<file path="config.mk">
export PLATFORM = ihp-sg13g2
export DESIGN_NAME = stack_exec_unit
export DESIGN_NICKNAME = d
export VERILOG_FILES = /design/src/rtl/stack_exec_unit.sv
export SDC_FILE = /design/constraint.sdc
export NUM_CORES = 1
export LEC_CHECK = 0
export ABC_AREA = 1
export BUFFER_PORTS_ARGS = -buffer_cell sg13g2_buf_2
export CAP_MARGIN = 20
export CORE_UTILIZATION = 29
export CTS_BUF_LIST = sg13g2_buf_4 sg13g2_buf_8 sg13g2_buf_16
export DETAILED_ROUTE_END_ITERATION = 10
export GPL_ROUTABILITY_DRIVEN = 0
export MAX_ROUTING_LAYER = Metal4
export PLACE_DENSITY = 0.42
export SYNTH_ARGS = -nofsm -noshare
export SYNTH_HDL_FRONTEND = slang
export SYNTH_SLANG_ARGS = --single-unit
</file>
<file path="constraint.sdc">
create_clock -name clock -period 4.7 [get_ports clock]
set_clock_uncertainty 0.05 [all_clocks]
set_input_delay 0.47 -clock clock [delete_from_list [all_inputs] [get_ports clock]]
set_output_delay 0.47 -clock clock [all_outputs]
set_load 0.01 [all_outputs]
</file>
<file path="src/rtl/stack_exec_unit.sv">
// Operand-stack execution unit: push/drop/ALU ops on TOS/NOS with error reporting.
// Define STACK_EXEC_DIV_EN to build the iterative DIV/MOD divider; otherwise those opcodes are illegal.
module stack_exec_unit #(
    parameter int DATA_W = 16,
    parameter int DEPTH  = 32,
    parameter int OP_W   = 16,
    localparam int SP_W  = $clog2(DEPTH + 1)
) (
    input  logic              clock,
    input  logic              reset,
    input  logic              cmd_valid,
    output logic              cmd_ready,
    input  logic [OP_W-1:0]   cmd_op,
    input  logic [DATA_W-1:0] cmd_imm,
    output logic              rsp_done,
    output logic [1:0]        rsp_err,
    output logic [DATA_W-1:0] tos,
    output logic [SP_W-1:0]   depth,
    output logic [1:0]        dbg_state
);
    // Handshake: a command is taken on a rising edge with cmd_valid & cmd_ready;
    // cmd_ready is high only in IDLE; rsp_done is a one-cycle pulse per retired command.
    localparam int IDX_W = $clog2(DEPTH);

    localparam logic [OP_W-1:0] OP_IGN  = OP_W'(8'h00);
    localparam logic [OP_W-1:0] OP_IMM  = OP_W'(8'h01);
    localparam logic [OP_W-1:0] OP_ADD  = OP_W'(8'h0b);
    localparam logic [OP_W-1:0] OP_SUB  = OP_W'(8'h0c);
    localparam logic [OP_W-1:0] OP_MUL  = OP_W'(8'h0d);
    localparam logic [OP_W-1:0] OP_DIV  = OP_W'(8'h0e);
    localparam logic [OP_W-1:0] OP_MOD  = OP_W'(8'h0f);
    localparam logic [OP_W-1:0] OP_GRET = OP_W'(8'h10);
    localparam logic [OP_W-1:0] OP_LESS = OP_W'(8'h11);
    localparam logic [OP_W-1:0] OP_EQ   = OP_W'(8'h12);
    localparam logic [OP_W-1:0] OP_NEQ  = OP_W'(8'h13);
    localparam logic [OP_W-1:0] OP_AND  = OP_W'(8'h14);
    localparam logic [OP_W-1:0] OP_OR   = OP_W'(8'h15);
    localparam logic [OP_W-1:0] OP_XOR  = OP_W'(8'h16);
    localparam logic [OP_W-1:0] OP_NOT  = OP_W'(8'h17);

    typedef enum logic [1:0] {S_IDLE = 2'd0, S_DIVIDE = 2'd1, S_WRBACK = 2'd2} state_t;

    state_t              state_q, state_d;
    logic [SP_W-1:0]     sp_q, sp_d;
    logic                done_q, done_d;
    logic [1:0]          err_q, err_d;
    logic [DATA_W-1:0]   stack_q [DEPTH];
    logic                wr_en;
    logic [IDX_W-1:0]    wr_idx, tos_idx, nos_idx, push_idx;
    logic [DATA_W-1:0]   wr_data, a, b, alu;

    assign tos_idx  = IDX_W'(sp_q - SP_W'(1));
    assign nos_idx  = IDX_W'(sp_q - SP_W'(2));
    assign push_idx = IDX_W'(sp_q);
    assign a        = stack_q[nos_idx];
    assign b        = stack_q[tos_idx];

    assign cmd_ready = (state_q == S_IDLE);
    assign rsp_done  = done_q;
    assign rsp_err   = err_q;
    assign tos       = (sp_q == '0) ? '0 : b;
    assign depth     = sp_q;
    assign dbg_state = state_q;

`ifdef STACK_EXEC_DIV_EN
    localparam int CNT_W = $clog2(DATA_W);

    logic [DATA_W-1:0] rem_q, quo_q, dvs_q, rem_next;
    logic [DATA_W:0]   shift_rem;
    logic [CNT_W-1:0]  cnt_q;
    logic              is_mod_q, no_borrow, div_start;

    // Restoring step; a zero divisor never borrows, giving all-ones quotient and remainder a.
    assign shift_rem = {rem_q, quo_q[DATA_W-1]};
    assign no_borrow = (shift_rem >= {1'b0, dvs_q});
    assign rem_next  = no_borrow ? (shift_rem[DATA_W-1:0] - dvs_q) : shift_rem[DATA_W-1:0];

    always_ff @(posedge clock or posedge reset) begin
        if (reset) begin
            rem_q    <= '0;
            quo_q    <= '0;
            dvs_q    <= '0;
            cnt_q    <= '0;
            is_mod_q <= 1'b0;
        end else if (div_start) begin
            rem_q    <= '0;
            quo_q    <= a;
            dvs_q    <= b;
            cnt_q    <= '0;
            is_mod_q <= (cmd_op == OP_MOD);
        end else if (state_q == S_DIVIDE) begin
            rem_q <= rem_next;
            quo_q <= {quo_q[DATA_W-2:0], no_borrow};
            cnt_q <= cnt_q + CNT_W'(1);
        end
    end
`endif

    always_comb begin
        alu = '0;
        case (cmd_op)
            OP_ADD:  alu = a + b;
            OP_SUB:  alu = a - b;
            OP_MUL:  alu = a * b;
            OP_GRET: alu = DATA_W'(a > b);
            OP_LESS: alu = DATA_W'(a < b);
            OP_EQ:   alu = DATA_W'(a == b);
            OP_NEQ:  alu = DATA_W'(a != b);
            OP_AND:  alu = a & b;
            OP_OR:   alu = a | b;
            OP_XOR:  alu = a ^ b;
            default: alu = '0;
        endcase
    end

    always_comb begin
        state_d = state_q;
        sp_d    = sp_q;
        done_d  = 1'b0;
        err_d   = 2'd0;
        wr_en   = 1'b0;
        wr_idx  = tos_idx;
        wr_data = '0;
`ifdef STACK_EXEC_DIV_EN
        div_start = 1'b0;
`endif
        case (state_q)
            S_IDLE: begin
                if (cmd_valid) begin
                    done_d = 1'b1;
                    case (cmd_op)
                        OP_IGN: begin
                            if (sp_q == '0) err_d = 2'd1;
                            else            sp_d  = sp_q - SP_W'(1);
                        end
                        OP_IMM: begin
                            if (sp_q == SP_W'(DEPTH)) begin
                                err_d = 2'd2;
                            end else begin
                                wr_en   = 1'b1;
                                wr_idx  = push_idx;
                                wr_data = cmd_imm;
                                sp_d    = sp_q + SP_W'(1);
                            end
                        end
                        OP_NOT: begin
                            if (sp_q == '0) begin
                                err_d = 2'd1;
                            end else begin
                                wr_en   = 1'b1;
                                wr_data = ~b;
                            end
                        end
                        OP_ADD, OP_SUB, OP_MUL, OP_GRET, OP_LESS, OP_EQ,
                        OP_NEQ, OP_AND, OP_OR, OP_XOR: begin
                            if (sp_q < SP_W'(2)) begin
                                err_d = 2'd1;
                            end else begin
                                wr_en   = 1'b1;
                                wr_idx  = nos_idx;
                                wr_data = alu;
                                sp_d    = sp_q - SP_W'(1);
                            end
                        end
                        OP_DIV, OP_MOD: begin
`ifdef STACK_EXEC_DIV_EN
                            if (sp_q < SP_W'(2)) begin
                                err_d = 2'd1;
                            end else begin
                                done_d    = 1'b0;
                                div_start = 1'b1;
                                state_d   = S_DIVIDE;
                            end
`else
                            err_d = 2'd3;
`endif
                        end
                        default: err_d = 2'd3;
                    endcase
                end
            end
`ifdef STACK_EXEC_DIV_EN
            S_DIVIDE: begin
                if (cnt_q == CNT_W'(DATA_W - 1)) state_d = S_WRBACK;
            end
            S_WRBACK: begin
                wr_en   = 1'b1;
                wr_idx  = nos_idx;
                wr_data = is_mod_q ? rem_q : quo_q;
                sp_d    = sp_q - SP_W'(1);
                done_d  = 1'b1;
                state_d = S_IDLE;
            end
`endif
            default: state_d = S_IDLE;
        endcase
    end

    always_ff @(posedge clock or posedge reset) begin
        if (reset) begin
            state_q <= S_IDLE;
            sp_q    <= '0;
            done_q  <= 1'b0;
            err_q   <= 2'd0;
        end else begin
            state_q <= state_d;
            sp_q    <= sp_d;
            done_q  <= done_d;
            err_q   <= err_d;
        end
    end

    // Stack contents need no reset; sp alone defines what is valid.
    always_ff @(posedge clock) begin
        if (wr_en) stack_q[wr_idx] <= wr_data;
    end
endmodule

</file>
### After elaboration in Yosys (flattened, before gate mapping)

Memory sizes are Yosys's and may differ from the RTL's.
Index checks and enable logic that the tools add are counted.

* bits in registers: 9
* memory bits (writable): 512
* input bits: 35
* output and inout port bits: 28
* word-level logic and storage cells: 69
* memories kept: 1

Memories
* stack_q: words 32, width 16, read ports 2, clocked after Yosys merged registers in 0, write ports 1, RTL line 47 `logic [DATA_W-1:0] stack_q [DEPTH];`

* add/subtract/negate cells: 5
* $mul: 1
* $lt $le $gt $ge: 3
* equality and inequality tests: 18
* multiplexer cells: 28
* bitwise logic cells: 4
* reduce and logical (&&, ||, !) cells: 6

Operators by type and width (count)
* 16-bit case mux with 10 select lines: 1
* 16-bit by 5-bit == test with 1-bit output, second input constant: 8
* 16-bit two-way mux: 5
* 16-bit by 4-bit == test with 1-bit output, second input constant: 3
* 16-bit case mux with 3 select lines: 1
* 6-bit two-way mux: 3
* 6-bit case mux with 3 select lines: 1
* 16-bit adder: 1
* 16-bit AND: 1
* 16-bit by 1-bit == test with 1-bit output, second input constant: 1
* 16-bit == test: 1
* 16-bit greater-than comparator: 1
* 16-bit zero test: 1
* 16-bit < comparator: 1
* 16-bit by 16-bit multiplier with 16-bit output: 1
* 16-bit != test: 1
* 16-bit NOT: 1
* 16-bit bitwise OR: 1
* 16-bit subtractor: 1
* 16-bit XOR: 1
* 5-bit two-way mux: 3
* 5-bit case mux with 2 select lines: 1
* 10-bit OR reduction: 1
* 1-bit two-way mux: 9
* other kinds (13): 16

### Longest topological paths before layout

Gate-level depths: netlist of the first run.
An unclocked memory read counts as a cell.

* depth in word-level cells: 7
* gate-level depth with buffers: 55
* gate-level depth less buffers: 48

### Least setup slack after synthesis of the first run

No wires, ideal clock.

* path type: reg2reg
* from: register sp_q[1], in the netlist depth[1]
* to: memory stack_q[10][15]
* library setup time: 117 ps
* data arrival time: 3841 ps
* data required time: 4533 ps
* slack: 692 ps
* cell stages (with the launch flop): 45
* buffers on the path: 9
* period minus slack after synthesis: 4008 ps
* path through: dfrbpq_1 buf_16 nor2_2 buf_16 nand3_1 buf_8 xnor2_1 buf_8 nand3_1 buf_8 nand2_2 buf_8 inv_8 nand2_1 nand2_1 nand2_2 xor2_1 xor2_1 [9 not listed] buf_4 nand2_2 nand2_2 nand2_2 nand2_2 nand2_2 nand2_2 nand2_2 nand2_2 nand2_2 nand3_1 nand2_2 nand2_2 nand2_2 buf_8 buf_16 nand3_1 nand2_2

* cells in the longest elaborated chain, start to end: 7
* elaborated cells on any way between the ends: 30
* classes of those cells: add/sub (4); mul (1); order compare (1); eq/ne (1); mux (17); bitwise (4); reduce/logical (1); memory (1)

Ends and longest elaborated chain
* from (decl): RTL line 44 `logic [SP_W-1:0] sp_q, sp_d;`
* from (signal assigned): RTL line 207 `sp_q <= sp_d;`
* 6-bit by 1-bit subtractor with 6-bit output or 5-bit by 2-bit subtractor with 5-bit output (tied branches)
* memory read 32 x 16 bit
* 16-bit by 16-bit multiplier with 16-bit output, or another cell as far along: RTL line 104 `OP_MUL: alu = a * b;`
* 16-bit case mux with 10 select lines: RTL line 101 `case (cmd_op)`
* 16-bit two-way mux: RTL line 156 `if (sp_q < SP_W'(2)) begin`
* 16-bit case mux with 3 select lines: RTL line 131 `case (cmd_op)`
* 16-bit two-way mux: RTL line 129 `if (cmd_valid) begin`
* to (decl): RTL line 47

Several ways; a longest one is shown, not always the timed one.

### Worst setup path in the final report of the first run

* from: register sp_q[1], in the netlist depth[1]
* to: memory stack_q[9][12]

Same word-level chain as after synthesis.

==> results of run 1 <==
-- repair_timing --
action | CTS | global route
endpoints found under the setup margin | 160 | 304
setup buffers | 129 | 72
gates resized for setup | 143 | 186
cloned | 0 | 0
pin swaps | 96 | 132
-- registers in the layout, summed over array words and instances (netlist names) --
signal	count
depth	6
stack_q	512
rsp_done	1
rsp_err	2
-- report_power, final --
part / total, mW / switching (mW) / internal (mW)
registers: 5.93 / 0.000553 / 5.93
clock network: 4.64 / 1.60 / 3.03
logic: 0.777 / 0.470 / 0.306
total: 11.3 / 2.07 / 9.26
-- stage by stage --
step / area [um^2] / hold slack (ps) / power (mW)
after floorplan: 78000 / 215 / 6.44
after global placement: 82000 / 225 / 6.67
after detailed placement: 82000 / 228 / 6.67
after CTS: 88100 / 68.0 / 11.3
after global routing: 89900 / 64.7 / 11.6
final: 89900 / 181 / 11.3
-- cell type report --
type / count / area, um^2
flip-flops and latches: 521 / 25500
tie cells: 515 / 3740
fillers: 17300 / 164000
clock inverters: 1 / 5.44
inverters: 558 / 3280
repair buffers: 1503 / 15600
multi-input cells: 4189 / 37200
clock buffers: 98 / 4450
-- worst max path at each step --
stage,from,endpoint,slack (ps),depth (start not counted)
floorplan,depth[1]$_DFFE_PP0P_,stack_q[10][15]$_DFFE_PP_,690,44
global placement,depth[1]$_DFFE_PP0P_,stack_q[2][12]$_DFFE_PP_,-380,42
detailed placement,depth[1]$_DFFE_PP0P_,stack_q[2][12]$_DFFE_PP_,-440,41
CTS,depth[1]$_DFFE_PP0P_,stack_q[15][12]$_DFFE_PP_,-10,44
global route,depth[1]$_DFFE_PP0P_,stack_q[26][12]$_DFFE_PP_,-480,40
finish,depth[1]$_DFFE_PP0P_,stack_q[9][12]$_DFFE_PP_,-100,42
-- routing by layer --
layer,vias up,wire length (um),track usage (%),part of all wire (%)
Metal5,-,0,-,0
Metal4,0,11200,0.558,4.5
Metal3,1158,115000,17.9,46
Metal2,20100,121000,24.7,49
Metal1,21800,-,-,-
-- cell usage after synthesis --
master,instances,area (um^2)
nand4_1,24,261
and2_1,23,209
and3_1,1,12.7
nor3_1,41,372
inv_8,5,90.7
nor3_2,1,16.3
inv_16,3,103
buf_2,64,581
nand2b_1,133,1210
nor2b_1,69,626
dfrbpq_1,521,25500
inv_4,11,120
buf_16,56,2540
and4_1,1,14.5
a22oi_1,73,792
inv_1,529,2880
a221oi_1,26,377
mux2_1,1,18.1
nand2_1,1330,9650
buf_4,71,1030
a21o_1,35,445
inv_2,10,72.6
a21oi_1,382,3470
dlygate4sd2_1,22,319
xor2_1,48,697
nand3_1,514,4660
o21ai_1,868,7870
or2_1,4,36.3
a21oi_2,12,174
nand2_2,113,1230
nor2b_2,4,50.8
buf_1,144,1050
nand3b_1,26,330
nor2_2,16,174
nand2b_2,5,72.6
tiehi,1,7.26
nor4_1,11,120
buf_8,139,3280
tielo,1,7.26
xnor2_1,100,1450
nor2_1,328,2380
-- cells by family (layout without fill, tap and decap cells) --
group / count (synthesis) / in the layout / synth area share [%]
AO/OA/AOI/OAI: 1396 / 1396 / 17.7
XOR/XNOR: 148 / 148 / 2.89
buffers and inverters: 1054 / 2160 / 16.2
flip-flops: 521 / 521 / 34.3
multiplexers: 1 / 1 / 0.0244
other: 2 / 515 / 0.0195
AND/OR/NAND/NOR: 2644 / 2644 / 28.8
==> results.toml, run 1 <==
[critical_path]
crit_path_end_kind = "flop"
worstPathMaxFanout = 8
crit_slowest_cell = "o21ai_1"
crit_arrival_ps = 4980
cp_slowest_stage_delay_ps = 270
startpoint_type = "flop"
path_buf_inv = 11
cp_top_family = "simple AND/OR/NAND/NOR gates"
r2r-start = "depth[1]$_DFFE_PP0P_"
critPathKind = "flop to flop"
rrSetupSlack_ps = -100
crit-reg2reg-capture = "stack_q[9][12]$_DFFE_PP_"
reg2regPathDepth = 42
crit_path_frequent_cell = "nand2_2"
cp_data_required_time_ps = 4880

[floorplanning]
taps = 0
die_x_um = 541
die_y_um = 541
die_area_mm2 = 0.293
start_util_pct = 29.2
rows = 133
num_io_pins = 63
coreArea_mm2 = 0.254

[global_route]
gr-total-overflow = 0
grt_max_degree = 17
grt_usage_pct = 14.7
grt_pass1_vias = 42300
antenna_found_initial = 2
grt_first_pass_wirelength_um = 345000

[detailed_routing]
wire_per_inst_um = 33.4
vias = 43100
viasPerCell = 5.84
postRouteAntennaNets = 0
wl_um = 247000
drc_errors = 0
drtPass1Iterations = 5
dr.first_iter.drc_count = 2808

[clock_tree]
htree_num_levels = 4
cts_tree = "built"
clock_sinks = 521
cts_buffer_depth = 3
cts_hold_buffers = 0
cts_root_buffer = "buf_16"
clk_pin_slew_worst_paths_ps = 40
cts_buffers = 83
clk_latency_ps = 370

[placed_design]
port_buffers = 59
hpwlAfterDp_um = 201000
place_ws_ps = -437
post-place-cells = 7122

[sta]
period_needed_ps = 4800
rsz0062_at_grt = "true"
setup_violations = 52
relSlewSlack_pct = 76.5
tightest_slew_ps = 589
fmax_mhz = 208
fin_crit_sh_pct = 102
layout_setup_ws_ps = -100
maxSlewViolCount = 0
hold_violations = 0
tns_ps = -2600
drv_fanout = 1

[synthesis]
ys_types = 41
synthesis.area_mm2 = 0.0743
ys_seq_elements = 521
yosys_warnings = 1
synth_cells = 5766
avgSynthCellArea_um2 = 12.9
ys_seq_area_share_pct = 34.3

[status]
violations = "max-fanout violations, negative setup slack"
status = "finished with violations"

[hold_path]
worstHoldStart = "cmd_valid"
hold_end = "rsp_done$_DFF_PP0_"
hold_path.class = "input port to flop"
hold_path_depth = 1

[cells_and_area]
nNetsFinal = 7406
mostFrequentLayoutCell = "nand2_1"
drive_gt1_share_pct = 13.0
syn_to_final_growth_pct = 20.9
antenna_cells = 0
layout_common_cells = "1254 x nand2_1, 954 x buf_1, 868 x o21ai_1"
fin_cells = 7385
fin_util_pct = 35.3

[run]
cap_violations = 0

[power_and_ir_drop]
p_leak_nw = 10600
peakVddDrop_v = 0.00918
powerDensity_mw_per_mm2 = 126
Power figures use the tool's default switching activity.
==> inputs of run 2 (changes only) <==
--- a/config.mk
+++ b/config.mk
@@ -8,12 +8,16 @@
 export ABC_AREA = 1
 export BUFFER_PORTS_ARGS = -buffer_cell sg13g2_buf_2
 export CAP_MARGIN = 20
+export CELL_PAD_IN_SITES_DETAIL_PLACEMENT = 0
+export CELL_PAD_IN_SITES_GLOBAL_PLACEMENT = 1
 export CORE_UTILIZATION = 29
 export CTS_BUF_LIST = sg13g2_buf_4 sg13g2_buf_8 sg13g2_buf_16
 export DETAILED_ROUTE_END_ITERATION = 10
 export GPL_ROUTABILITY_DRIVEN = 0
+export GPL_TIMING_DRIVEN = 0
 export MAX_ROUTING_LAYER = Metal4
-export PLACE_DENSITY = 0.42
+export PLACE_DENSITY = 0.51
+export SLEW_MARGIN = 20
 export SYNTH_ARGS = -nofsm -noshare
 export SYNTH_HDL_FRONTEND = slang
 export SYNTH_SLANG_ARGS = --single-unit
==> run 2 against run 1 <==
  * The flow still finishes with violations (max-fanout violations, negative setup slack)
  * Clock power grew 0.9%
  * Total power grew 1.7%
  * Design area grew 7.3%
  * Clock-buffer cell count stayed put
  * Sequential cell count did not move
  * Global-route usage is 6.8 points higher
  * Largest cell class unchanged
  * Core utilization is 2.6 points higher
  * Hold slack got worse by 31 ps
  * Critical path type unchanged
  * First-iteration DRC count rose by 76%
  * Die area unchanged
==> results.toml, run 2 (synthesis results as in run 1) <==
[critical_path]
crit_path_end_kind = "flop"
crit_slowest_cell = "nand3_1"
cp_slowest_stage_delay_ps = 380
crit_arrival_ps = 5900
critPathKind = "flop to flop"
cp-startpoint = "depth[2]$_DFFE_PP0P_"
path_buf_inv = 23
cp_top_family = "buffers and inverters"
startpoint_type = "flop"
worstPathMaxFanout = 8
r2r-start = "depth[2]$_DFFE_PP0P_"
cp_data_required_time_ps = 4890

[sta]
maxSlewViolCount = 0
fin_crit_sh_pct = 121
relSlewSlack_pct = 57.3
period_needed_ps = 5710
fmax_mhz = 175
hold_slack_ps = 150
setup_violations = 485
layout_setup_ws_ps = -1010
hold_violations = 0
drv_fanout = 1
tightest_slew_ps = 1070
rsz0062_at_grt = "true"

[clock_tree]
cts_buffers = 83
cts_buffer_depth = 3
htree_num_levels = 4
clk_latency_ps = 370
cts_root_buffer = "buf_16"
cts_tree = "built"
clk_pin_slew_worst_paths_ps = 30
clock_sinks = 521

[detailed_routing]
dr.first_iter.drc_count = 4932
viasPerCell = 6.51
postRouteAntennaNets = 0
drc_errors = 0
vias = 47400
drtPass1Iterations = 5
wire_per_inst_um = 50.1
wl_um = 364000

[placed_design]
port_buffers = 59
post-place-cells = 6703
hpwlAfterDp_um = 296000

[power_and_ir_drop]
p_leak_nw = 10400
powerDensity_mw_per_mm2 = 120
peakVddDrop_v = 0.00753

[floorplanning]
die_x_um = 541
die_area_mm2 = 0.293
start_util_pct = 29.2
taps = 0
die_y_um = 541
num_io_pins = 63
rows = 133
coreArea_mm2 = 0.254

[cells_and_area]
drive_gt1_share_pct = 17.2
mostFrequentLayoutCell = "nand2_1"
syn_to_final_growth_pct = 29.8
nNetsFinal = 7290
regMostFlops = "stack_q"
largest_reg_flops = 512
fin_cells = 7270
layout_common_cells = "1270 x nand2_1, 868 x o21ai_1, 555 x buf_1"
fillCellCount = 16800

[global_route]
grt_first_pass_wirelength_um = 466000
grt_pass1_vias = 43600
grt_max_degree = 17
antenna_found_initial = 6
grt_usage_pct = 21.4
gr-total-overflow = 0

[run]
cap_violations = 0

[hold_path]
worstHoldStart = "cmd_valid"
hold_path.class = "input port to flop"

[status]
status = "finished with violations"
violations = "max-fanout violations, negative setup slack"
run 2: cell types whose count changed in the layout (fill, tap and decap cells not counted), moves of 62 or more:
cell,change
buf_8,+125
buf_2,-62
buf_16,+122
buf_4,+84
buf_1,-399
run 2: final timing paths:
| path | end | cells past startpoint | slack [ps] |
|---|---|---|---|
| worst max-delay path | stack_q[11][14]$_DFFE_PP_ | 49 | -1010 |
| worst min-delay path | rsp_done$_DFF_PP0_ | 1 | 150 |
| worst max register to register | stack_q[11][14]$_DFFE_PP_ | 49 | -1010 |
| max in group asynchronous | depth[1]$_DFFE_PP0P_ | 3 | 3880 |
| worst min register to register | stack_q[24][2]$_DFFE_PP_ | 2 | 240 |
| min in group asynchronous | rsp_err[1]$_DFF_PP0_ | 2 | 280 |
run 2: cell type report:
class                           count  area, um^2  share of cell area [%]
Tie cell                          515        3740                    3.87
Inverter                          558        3360                    3.48
Multi-Input combinational cell   4189       37300                    38.7
Clock inverter                      1        5.44                 0.00564
Timing Repair Buffer              898       12100                    12.5
Buffer                            489       10000                    10.4
Antenna cell                        1        5.44                 0.00564
Sequential cell                   521       25500                    26.5
Clock buffer                       98        4450                    4.61
run 2: through the flow:
stage               cell area, um^2  power, mW  util [%]  setup slack (ps)  setup TNS (ps)
CTS                           94500       11.5      37.1              -959         -293350
global placement              78600       6.68      30.9             -1140         -426190
finish                        96500       11.5      37.9             -1010         -272630
global route                  96500       11.8      37.9             -1410         -449930
floorplan                     78000       6.44         -               692               0
detailed placement            81200       6.72      31.9             -6610        -2987490
run 2: per-layer routing:
layer   track usage (%)  part of all wire [%]  up-vias  wire length [um]
Metal1                -                     -    21700                 -
Metal2             36.1                    46    23100            168000
Metal3             25.9                    46     2604            167000
Metal4             1.11                   8.0        0             29100
Metal5                -                     0        -                 0
run 2: what timing repair did:
action,4_1_cts,5_1_grt
resized for setup,921,228
endpoints found under the setup margin,531,513
pin swaps,163,127
hold buffers,0,0
setup buffers,403,80
run 2: report_power, final:
part	internal, mW	total (mW)	switching (mW)
Sequential	5.93	5.93	0.000729
Clock	3.03	4.68	1.64
Combinational	0.353	0.934	0.580
